`src/rtl/cache_pkg.sv`:
```
// Shared types and tree-PLRU helpers for the n-way cache controller.
// The PLRU helpers work on up to 8 ways; callers zero-extend and truncate.
package cache_pkg;

  typedef enum logic [1:0] {
    ST_IDLE      = 2'd0,
    ST_COMPARE   = 2'd1,
    ST_WRITEBACK = 2'd2,
    ST_FILL      = 2'd3
  } state_e;

  localparam int MAX_LEVELS = 3;

  function automatic int plru_levels(input int ways);
    if (ways >= 8) return 3;
    else if (ways >= 4) return 2;
    else return 1;
  endfunction

  // Walk from the root: a 0 bit sends the victim search to the lower half.
  function automatic int plru_victim(input logic [31:0] bits, input int ways);
    int node;
    int lv;
    node = 0;
    lv   = plru_levels(ways);
    for (int lvl = 0; lvl < MAX_LEVELS; lvl++) begin
      if (lvl < lv) node = 2 * node + 1 + int'(bits[node]);
    end
    return node - (ways - 1);
  endfunction

  // Every node on the accessed path is made to point at the other subtree.
  function automatic logic [31:0] plru_update(input logic [31:0] bits, input int way,
                                              input int ways);
    logic [31:0] nb;
    logic [31:0] w;
    int          node;
    int          lv;
    nb   = bits;
    w    = 32'(way);
    node = 0;
    lv   = plru_levels(ways);
    for (int lvl = 0; lvl < MAX_LEVELS; lvl++) begin
      if (lvl < lv) begin
        nb[node] = ~w[lv-1-lvl];
        node     = 2 * node + 1 + int'(w[lv-1-lvl]);
      end
    end
    return nb;
  endfunction

endpackage

```
`src/rtl/plru_tree.sv`:
```
// Combinational tree-PLRU: victim selection and post-access update for one set.
module plru_tree
  import cache_pkg::*;
#(
  parameter  int WAYS = 4,
  localparam int WIDX = $clog2(WAYS)
) (
  input  logic [WAYS-2:0] plru_bits,
  input  logic [WIDX-1:0] access_way,
  output logic [WIDX-1:0] victim,
  output logic [WAYS-2:0] plru_next
);

  assign victim    = WIDX'(plru_victim(32'(plru_bits), WAYS));
  assign plru_next = (WAYS-1)'(plru_update(32'(plru_bits), int'(access_way), WAYS));

endmodule

```
`src/rtl/nway_cache_control.sv`:
```
// Set-associative cache controller: hit/miss compare, dirty writeback, line fill.
// Outputs decode from the current state and the addressed set's tag-array flags.
module nway_cache_control
  import cache_pkg::*;
#(
  parameter  int WAYS = 4,
  localparam int WIDX = $clog2(WAYS)
) (
  input  logic            clk,
  input  logic            rst_n,
  input  logic            mem_read,
  input  logic            mem_write,
  output logic            mem_resp,
  input  logic [WAYS-1:0] hit_way,
  input  logic [WAYS-1:0] valid_way,
  input  logic [WAYS-1:0] dirty_way,
  input  logic [WAYS-2:0] plru_out,
  output logic [WAYS-2:0] plru_in,
  output logic            load_plru,
  output logic [WIDX-1:0] way_sel,
  output logic [WAYS-1:0] load_data,
  output logic            data_in_sel,
  output logic [WAYS-1:0] load_tag,
  output logic [WAYS-1:0] load_valid,
  output logic [WAYS-1:0] load_dirty,
  output logic            dirty_in,
  output logic            pmem_addr_sel,
  output logic            pmem_read,
  output logic            pmem_write,
  input  logic            pmem_resp
);

  state_e          state_q, state_d;
  logic [WIDX-1:0] victim_q, victim_d;

  logic            req;
  logic            hit;
  logic [WIDX-1:0] hit_idx;
  logic [WIDX-1:0] inv_idx;
  logic            any_inv;
  logic [WIDX-1:0] plru_victim_w;
  logic [WIDX-1:0] miss_victim;
  logic [WAYS-2:0] plru_upd;
  logic [WAYS-1:0] hit_oh;
  logic [WAYS-1:0] victim_oh;

  assign req = mem_read | mem_write;
  assign hit = |hit_way;

  // Descending scan so the lowest matching index wins.
  always_comb begin
    hit_idx = '0;
    inv_idx = '0;
    any_inv = 1'b0;
    for (int i = WAYS - 1; i >= 0; i--) begin
      if (hit_way[i]) hit_idx = WIDX'(i);
      if (!valid_way[i]) begin
        inv_idx = WIDX'(i);
        any_inv = 1'b1;
      end
    end
  end

  plru_tree #(.WAYS(WAYS)) u_plru (
    .plru_bits (plru_out),
    .access_way(hit_idx),
    .victim    (plru_victim_w),
    .plru_next (plru_upd)
  );

  assign miss_victim = any_inv ? inv_idx : plru_victim_w;
  assign hit_oh      = WAYS'(1) << hit_idx;
  assign victim_oh   = WAYS'(1) << victim_q;

  always_comb begin
    state_d       = state_q;
    victim_d      = victim_q;
    mem_resp      = 1'b0;
    plru_in       = '0;
    load_plru     = 1'b0;
    way_sel       = '0;
    load_data     = '0;
    data_in_sel   = 1'b0;
    load_tag      = '0;
    load_valid    = '0;
    load_dirty    = '0;
    dirty_in      = 1'b0;
    pmem_addr_sel = 1'b0;
    pmem_read     = 1'b0;
    pmem_write    = 1'b0;
    case (state_q)
      ST_IDLE: begin
        if (req) state_d = ST_COMPARE;
      end
      ST_COMPARE: begin
        if (!req) begin
          state_d = ST_IDLE;
        end else if (hit) begin
          mem_resp  = 1'b1;
          way_sel   = hit_idx;
          load_plru = 1'b1;
          plru_in   = plru_upd;
          if (mem_write) begin
            load_data   = hit_oh;
            load_dirty  = hit_oh;
            data_in_sel = 1'b1;
            dirty_in    = 1'b1;
          end
          state_d = ST_IDLE;
        end else begin
          victim_d = miss_victim;
          state_d  = dirty_way[miss_victim] ? ST_WRITEBACK : ST_FILL;
        end
      end
      ST_WRITEBACK: begin
        pmem_write    = 1'b1;
        pmem_addr_sel = 1'b1;
        way_sel       = victim_q;
        if (pmem_resp) state_d = ST_FILL;
      end
      ST_FILL: begin
        pmem_read = 1'b1;
        if (pmem_resp) begin
          load_data  = victim_oh;
          load_tag   = victim_oh;
          load_valid = victim_oh;
          load_dirty = victim_oh;
          state_d    = ST_COMPARE;
        end
      end
      default: state_d = ST_IDLE;
    endcase
  end

  always_ff @(posedge clk or negedge rst_n) begin
    if (!rst_n) begin
      state_q  <= ST_IDLE;
      victim_q <= '0;
    end else begin
      state_q  <= state_d;
      victim_q <= victim_d;
    end
  end

endmodule
```
`config.mk`:
```
export PLATFORM = ihp-sg13g2
export DESIGN_NAME = nway_cache_control
export DESIGN_NICKNAME = d
export VERILOG_FILES = /design/src/rtl/cache_pkg.sv /design/src/rtl/plru_tree.sv /design/src/rtl/nway_cache_control.sv
export SDC_FILE = /design/constraint.sdc
export NUM_CORES = 1
export LEC_CHECK = 0
export BUFFER_PORTS_ARGS = -buffer_cell sg13g2_buf_2
export CAP_MARGIN = 30
export CORE_AREA = 25 25 88 91
export DETAILED_ROUTE_END_ITERATION = 7
export DIE_AREA = 0 0 113 116
export PLACE_DENSITY = 0.59
export SLEW_MARGIN = 20
export SYNTH_ARGS = -nofsm -noshare
export SYNTH_HDL_FRONTEND = slang
export SYNTH_SLANG_ARGS = --single-unit
```
`constraint.sdc`:
```
create_clock -name clk -period 1.45 [get_ports clk]
set_clock_uncertainty 0.15 [all_clocks]
set_input_delay 0.29 -clock clk [delete_from_list [all_inputs] [get_ports clk]]
set_output_delay 0.29 -clock clk [all_outputs]
set_load 0.02 [all_outputs]
```
==> out/results.tsv, run 1 <==
metric	value	unit
status	complete, no violations	
synth_seq_area_share	0.229	
die_area	0.0131	mm²
min_from	state_q[1]$_DFFE_PN0P_	
path_class	reg -> out	
via_count	600	
grt_max_degree	8	
track_usage	0.0331	
rows	17	
dieWidth	113	µm
cp.arrival	930	ps
drtIter0Drc	29	
reg2reg_depth	3	
leakage	173	nW
dp_hpwl	2790	µm
place.gp.congestion	0.564	
initial_core_util	0.214	
synthCells	75	
p_total	636	µW
relSlewSlack	0.917	
tightest_slew	209	ps
period_needed	1370	ps
nNetsFinal	139	
yosysMostFrequentCell	buf_1	
ctsLongestPathBuffers	2	
cts_sinks	4	
worstPathRequired	1010	ps
crit_path_top_delay_cell	dfrbpq_2	
tap_cells	0	
synth_nets	95	
p_per_area	491	mW/mm²
setup_viol	0	
drt-pass1-iter-count	4	
hold_path_class	reg -> reg	
antenna_found_initial	0	
path_clk_slew	30	ps
hold_viol	0	
htree_levels	1	
grt_util_metal2	0.0819	
syn_area	856	µm²
drive_above_1_share	0.530	
synth_top_area_share	0.229	
clkLatencyLatePin	140	ps
grt_pass1_wl	4480	µm
drv_fanout	0	
grtUsagemetal3	0.0532	
crit_path_start_kind	register	
totalWireLength	3150	µm
die_h	116	µm
num_antenna_cells	0	
post-route-drc-count	0	
synth_area_leaders	dfrbpq_1 23%, buf_1 9.3%, nand2_1 8.5%	
rsz0062_at_grt	no	
yosys_warnings	1	
drv_slew	0	
final_core_util	0.324	
coreArea	0.00401	mm²
ys_ff_latch	4	
r2r_end	victim_q[0]$_DFFE_PN0P_	
busiest_layer	Metal2	
period_share	0.948	
grt_use_metal4	0	
synth_common_cells	11 x buf_1, 10 x nand2_1, 7 x o21ai_1	
syn_avg_cell_area	11.4	µm²
timing.reg2reg.setup_slack	450	ps
cts_tree	built	
ys_types	22	
maxCapViolations	0	
grt_pass1_vias	608	
hold_ws	171	ps
endpoint	load_data[1]	
fmaxAchievable	728	MHz
synth_area_leader_cell	dfrbpq_1	
crit_fanout	7	
fin_tns_setup	0	ps
cpPeakStageDelay	210	ps
timing.rr.start	state_q[0]$_DFFE_PN0P_	
seq_area	200	µm²
io_buffer_count	47	
wl_per_cell	26.9	µm
cts_buffers	3	
multi_input_area	599	µm²
root_buffer	buf_2	
worstSetupStartpoint	state_q[0]$_DFFE_PN0P_	
gr-total-overflow	0	
synth_ff_type	dfrbpq_1	
io_pins	48	
n_fill_cell	295	
path_cells	nor2b_2, nand2_1, nor2_1, a21o_1, buf_2	
routed_via_density	5.13	
ant_nets	0	
area_growth	51.5	%
vdd_ir_drop_max	3.35	mV
end_kind	output port	
## timing repair
item                                    in CTS  in global routing
resized for setup                            2                  7
pin swaps                                    0                  1
endpoints found under the setup margin      15                 21
setup buffers                                0                  3
hold buffers                                 0                  0
## area by class of cell
cell class | count | share of cell area
sequential | 4 | 0.154
timing repair buffer | 50 | 0.347
clock buffer | 3 | 0.0210
multi-input combinational | 56 | 0.462
inverter | 4 | 0.0168
## worst min-delay path by stage
stage          cells after the start                 endpoint  slack [ps]
2_1_floorplan                      2   state_q[1]$_DFFE_PN0P_         150
3_3_place_gp                       2   state_q[1]$_DFFE_PN0P_         180
3_5_place_dp                       2   state_q[1]$_DFFE_PN0P_         180
4_1_cts                            1   state_q[0]$_DFFE_PN0P_         200
5_1_grt                            1  victim_q[0]$_DFFE_PN0P_         180
6_report                           2   state_q[1]$_DFFE_PN0P_         170
## critical path, delay by kind of cell (launching register included)
kind	cells	cell delay, ps
AOI/OAI and AO/OA	1	130
buffers and inverters	1	100
and+or+nand+nor	3	350
DFF	1	210
## kinds of logic after synthesis
kind of cell | share of synthesized area
AND/OR/NAND/NOR | 0.432
buffers and inverters | 0.119
AO/OA/AOI/OAI | 0.133
flip-flops | 0.229
multiplexers | 0.0869
## flip-flops by register name, indices dropped and copies added, names as in the netlist
register	cells
state_q	2
victim_q	2
## cell usage in the layout (no fill, tap or decap), types with 2 or more instances in the layout
cell,n
nand3_1,3
o21ai_1,7
dfrbpq_2,2
nor2b_1,4
inv_1,4
nand2b_1,4
or2_1,2
nor2_1,6
buf_2,51
nor3_2,4
nand2_1,8
nand2_2,2
buf_1,2
dfrbpq_1,2
mux2_1,2
a21oi_1,3
nand4_1,2
## per-stage QoR
stage	instances	cell area, µm²	worst slack (ps)
after global routing	117	1300	4.62
after floorplan	75	856	-113
final	117	1300	75.5
after detailed placement	111	1200	82.0
after global placement	111	1200	87.3
after CTS	114	1240	-36.1
## routing by layer
metal | routed length, µm | part of all wire | vias up
Metal1 | - | - | 334
Metal2 | 1720 | 0.55 | 254
Metal3 | 1400 | 0.45 | 12
Metal4 | 29 | 0.0092 | 0
Metal5 | 0 | 0 | -
## report_power, final
group          internal (mW)  total, mW  switching (mW)
clock                 0.0403     0.0672          0.0267
sequential             0.209      0.248          0.0389
combinational          0.137      0.322           0.184
total                  0.386      0.636           0.250
Power figures use the tool's default switching activity.
==> run 2: changes to the inputs <==
--- a/config.mk
+++ b/config.mk
@@ -10,7 +10,9 @@
 export CORE_AREA = 25 25 88 91
 export DETAILED_ROUTE_END_ITERATION = 7
 export DIE_AREA = 0 0 113 116
+export GPL_TIMING_DRIVEN = 0
 export PLACE_DENSITY = 0.59
+export REMOVE_ABC_BUFFERS = 1
 export SLEW_MARGIN = 20
 export SYNTH_ARGS = -nofsm -noshare
 export SYNTH_HDL_FRONTEND = slang
==> out/results.tsv, run 2 (same netlist as run 1, synthesis figures left out) <==
metric	value	unit	change
ctsLongestPathBuffers	2		unchanged
totalWireLength	3090	µm	was 3150 µm
io_pins	48		unchanged
fmaxAchievable	734	MHz	was 728 MHz
rows	17		unchanged
tap_cells	0		unchanged
final_common_cell	buf_2		unchanged
place.gp.congestion	0.545		was 0.564
timing.rr.start	state_q[0]$_DFFE_PN0P_		unchanged
initial_core_util	0.214		unchanged
rsz0062_at_grt	no		unchanged
coreArea	0.00401	mm²	unchanged
gr-total-overflow	0		unchanged
dp_hpwl	2740	µm	was 2790 µm
placedCellCount	111		unchanged
grt_pass1_wl	4470	µm	was 4480 µm
path_clk_slew	30	ps	about the same
cts_sinks	4		unchanged
cts_buffers	3		unchanged
min_from	state_q[1]$_DFFE_PN0P_		unchanged
drive_above_1_share	0.521		was 0.530
n_fill_cell	293		was 295
grt_max_degree	8		unchanged
antenna_found_initial	0		unchanged
setup_viol	0		unchanged
ant_nets	0		unchanged
cp.arrival	920	ps	was 930 ps
hold_ws	176	ps	was 171 ps
nNetsFinal	139		unchanged
root_buffer	buf_2		unchanged
worstSetupStartpoint	state_q[0]$_DFFE_PN0P_		unchanged
holdBufCountCts	0		unchanged
path_class	reg -> out		unchanged
worstPathRequired	1010	ps	about the same
num_antenna_cells	0		unchanged
period_share	0.940		was 0.948
status	complete, no violations		unchanged
grt_pass1_vias	623		was 608
drtIter0Drc	25		was 29
top_regs	state_q: 2 flops, victim_q: 2 flops		unchanged
drv_fanout	0		unchanged
routed_via_density	5.21		was 5.13
via_count	609		was 600
post-route-drc-count	0		unchanged
clkLatencyLatePin	140	ps	about the same
die_h	116	µm	unchanged
leakage	173	nW	about the same
stdcell_count	117		unchanged
vdd_ir_drop_max	1.60	mV	was 3.35 mV
period_needed	1360	ps	was 1370 ps
p_per_area	489	mW/mm²	was 491 mW/mm²
tightest_slew	226	ps	was 209 ps
most-common-layout-cells	50 x buf_2, 8 x nand2_1, 7 x o21ai_1		was 51 x buf_2, 8 x nand2_1, 7 x o21ai_1
area_growth	51.3	%	was 51.5%
crit_fanout	7		unchanged
relSlewSlack	0.910		was 0.917
hold_path_class	reg -> reg		unchanged
fin_tns_setup	0	ps	unchanged
drv_slew	0		unchanged
die_area	0.0131	mm²	unchanged
io_buffer_count	47		unchanged
drt-pass1-iter-count	3		was 4
wl_per_cell	26.4	µm	was 26.9 µm
crit_path_start_kind	register		unchanged
dieWidth	113	µm	unchanged
maxCapViolations	0		unchanged
htree_levels	1		unchanged
track_usage	0.0327		was 0.0331
end_kind	output port		unchanged
hold_viol	0		unchanged
cts_tree	built		unchanged
## run 2: per-stage QoR
stage	util	instance area (µm²)	total power, mW	setup slack [ps]
finish	0.323	1300	0.634	87.6
global route	0.323	1300	0.675	18.5
CTS	0.308	1230	0.613	-28.0
detailed placement	0.300	1200	0.542	104
global placement	0.300	1200	0.534	129
floorplan	-	777	0.405	-212
## run 2: timing repair
item | in CTS | in global routing
setup buffers | 0 | 3
setup endpoints to repair | 13 | 22
pin swaps | 0 | 2
resized for setup | 1 | 8
## run 2: report_power, final
part | internal (mW) | switching [mW]
Clock | 0.0403 | 0.0274
Combinational | 0.133 | 0.185
Sequential | 0.209 | 0.0395
Total | 0.382 | 0.252
## run 2: worst paths after layout
check	endpoint	slack, ps	cells after the start
max in group asynchronous	victim_q[0]$_DFFE_PN0P_	930	1
min in group asynchronous	state_q[1]$_DFFE_PN0P_	200	1
worst min register to register	state_q[1]$_DFFE_PN0P_	180	2
worst min-delay path	state_q[1]$_DFFE_PN0P_	180	2
worst max-delay path	load_dirty[3]	90	5
worst max register to register	victim_q[1]$_DFFE_PN0P_	390	4
## run 2: final cells by class
cell class	count	area (µm²)	share of cell area
clock buffers	3	27.2	0.0210
inverters	4	21.8	0.0168
multi-input cells	56	599	0.462
flip-flops and latches	4	200	0.154
repair buffers	50	448	0.346
## run 2: critical path: stages (launching register included)
cell and delay, ps:
dfrbpq_2 210, nor2b_2 140, buf_1 110, nand4_1 130, nand2b_1 90, buf_2 120
## run 2: routing by layer
layer	part of all wire	vias up	wire, µm	GRT usage
Metal4	0.0019	0	6	0
Metal1	-	336	-	-
Metal2	0.59	269	1830	0.0840
Metal3	0.40	4	1250	0.0501
Metal5	0	-	0	0
==> run 3: changes to the inputs <==
--- a/config.mk
+++ b/config.mk
@@ -8,6 +8,7 @@
 export BUFFER_PORTS_ARGS = -buffer_cell sg13g2_buf_2
 export CAP_MARGIN = 30
 export CORE_AREA = 25 25 88 91
+export CTS_BUF_LIST = sg13g2_buf_8
 export DETAILED_ROUTE_END_ITERATION = 7
 export DIE_AREA = 0 0 113 116
 export GPL_TIMING_DRIVEN = 0
==> out/results.tsv, run 3 (same netlist as run 1, synthesis figures left out) <==
metric	value	unit	change
path_clk_slew	20	ps	was 30 ps
area_growth	55.1	%	was 51.3%
gr-total-overflow	0		unchanged
antenna_found_initial	0		unchanged
period_needed	1380	ps	was 1360 ps
final_design_area_no_fill	0.00133	mm²	was 0.00130 mm²
crit_fanout	7		unchanged
switching_share	0.350		was 0.398
track_usage	0.0329		was 0.0327
setup_ws	66.7	ps	was 87.6 ps
top_regs	state_q: 2 flops, victim_q: 2 flops		unchanged
timing.rr.start	state_q[0]$_DFFE_PN0P_		unchanged
clkLatencyLatePin	120	ps	was 140 ps
ctsLongestPathBuffers	2		unchanged
ant_nets	0		unchanged
coreArea	0.00401	mm²	unchanged
place.gp.congestion	0.545		unchanged
cts_tree	built		unchanged
holdBufCountCts	0		unchanged
wl_per_cell	26.6	µm	was 26.4 µm
placedCellCount	111		unchanged
seqPwrFrac	0.326		was 0.391
end_kind	output port		unchanged
totalWireLength	3090	µm	unchanged
pwr-share-comb	0.422		was 0.502
worstPathRequired	1010	ps	about the same
cts_buffers	3		unchanged
hold_path_class	reg -> reg		unchanged
p_per_area	566	mW/mm²	was 489 mW/mm²
path_class	reg -> out		unchanged
drtIter0Drc	19		was 25
drv_fanout	0		unchanged
num_antenna_cells	0		unchanged
fin_tns_setup	0	ps	unchanged
via_count	603		was 609
hold_viol	0		unchanged
grt_pass1_wl	4460	µm	was 4470 µm
die_area	0.0131	mm²	unchanged
htree_levels	1		unchanged
drt-pass1-iter-count	4		was 3
io_pins	48		unchanged
n_fill_cell	290		was 293
intPower	488	µW	was 382 µW
rsz0062_at_grt	yes		was no
min_from	state_q[1]$_DFFE_PN0P_		unchanged
rows	17		unchanged
dpl_cell_area	0.00120	mm²	unchanged
crit_path_start_kind	register		unchanged
grt_max_degree	8		unchanged
die_h	116	µm	unchanged
cp.arrival	940	ps	was 920 ps
relSlewSlack	0.909		was 0.910
nNetsFinal	138		was 139
dieWidth	113	µm	unchanged
hold_ws	198	ps	was 176 ps
root_buffer	buf_8		was buf_2
stdcell_count	116		was 117
p_switching	263	µW	was 252 µW
period_share	0.954		was 0.940
setup_viol	0		unchanged
maxCapViolations	0		unchanged
io_buffer_count	47		unchanged
vdd_ir_drop_max	1.76	mV	was 1.60 mV
initial_core_util	0.214		unchanged
dp_hpwl	2740	µm	unchanged
tap_cells	0		unchanged
final_common_cell	buf_2		unchanged
preCtsSetupSlack	104	ps	unchanged
p_clk_frac	0.252		was 0.107
worstSetupStartpoint	state_q[0]$_DFFE_PN0P_		unchanged
post-route-drc-count	0		unchanged
drive_above_1_share	0.509		was 0.521
fmaxAchievable	723	MHz	was 734 MHz
drv_slew	0		unchanged
routed_via_density	5.20		was 5.21
grt_pass1_vias	623		unchanged
leakage	173	nW	about the same
most-common-layout-cells	47 x buf_2, 8 x nand2_1, 7 x o21ai_1		was 50 x buf_2, 8 x nand2_1, 7 x o21ai_1
cts_sinks	4		unchanged
tightest_slew	227	ps	was 226 ps
status	complete, no violations		unchanged
## run 3: per-stage QoR
stage	power (mW)	utilization
2_1_floorplan	0.405	-
3_3_place_gp	0.534	0.300
3_5_place_dp	0.542	0.300
4_1_cts	0.737	0.319
5_1_grt	0.795	0.331
6_report	0.752	0.331
## run 3: metal layers
| metal | vias to the layer above | track usage | routed length, µm |
|---|---|---|---|
| Metal2 | 265 | 0.0840 | 1820 |
| Metal1 | 334 | - | - |
| Metal5 | - | 0 | 0 |
| Metal4 | 0 | 0 | 6 |
| Metal3 | 4 | 0.0507 | 1260 |
## run 3: power by group through the flow
| stage | logic, mW | registers (mW) | clock network, mW |
|---|---|---|---|
| after detailed placement | 0.300 | 0.242 | 0 |
| after floorplan | 0.175 | 0.229 | 0 |
| final | 0.317 | 0.245 | 0.190 |
| after CTS | 0.304 | 0.242 | 0.191 |
| after global placement | 0.294 | 0.240 | 0 |
| after global routing | 0.345 | 0.251 | 0.198 |
## run 3: worst paths after layout
kind | end | slack, ps | depth (start not counted)
max | load_data[3] | 70 | 5
min | state_q[1]$_DFFE_PN0P_ | 200 | 2
max reg2reg | victim_q[1]$_DFFE_PN0P_ | 350 | 4
min reg2reg | state_q[1]$_DFFE_PN0P_ | 200 | 2
max in group asynchronous | victim_q[0]$_DFFE_PN0P_ | 910 | 1
min in group asynchronous | state_q[1]$_DFFE_PN0P_ | 220 | 1
## run 3: layout make-up
type                            count  area, µm²  share of cell area
Sequential cell                     4        196               0.148
Multi-Input combinational cell     56        599               0.451
Clock buffer                        3       70.8              0.0533
Timing Repair Buffer               49        441               0.332
Inverter                            4       21.8              0.0164
## run 3: critical path, cell delays in order (launching register included)
cell	delay [ps]
dfrbpq_1	230
nor2b_2	160
buf_1	110
nand4_1	130
nand2b_1	80
buf_2	120
## run 3: timing repair
item                       in CTS  in global routing
pin swaps                       0                  1
setup buffers                   0                  2
setup endpoints to repair       6                 17
gates resized for setup         1                  6
gates cloned                    0                  0
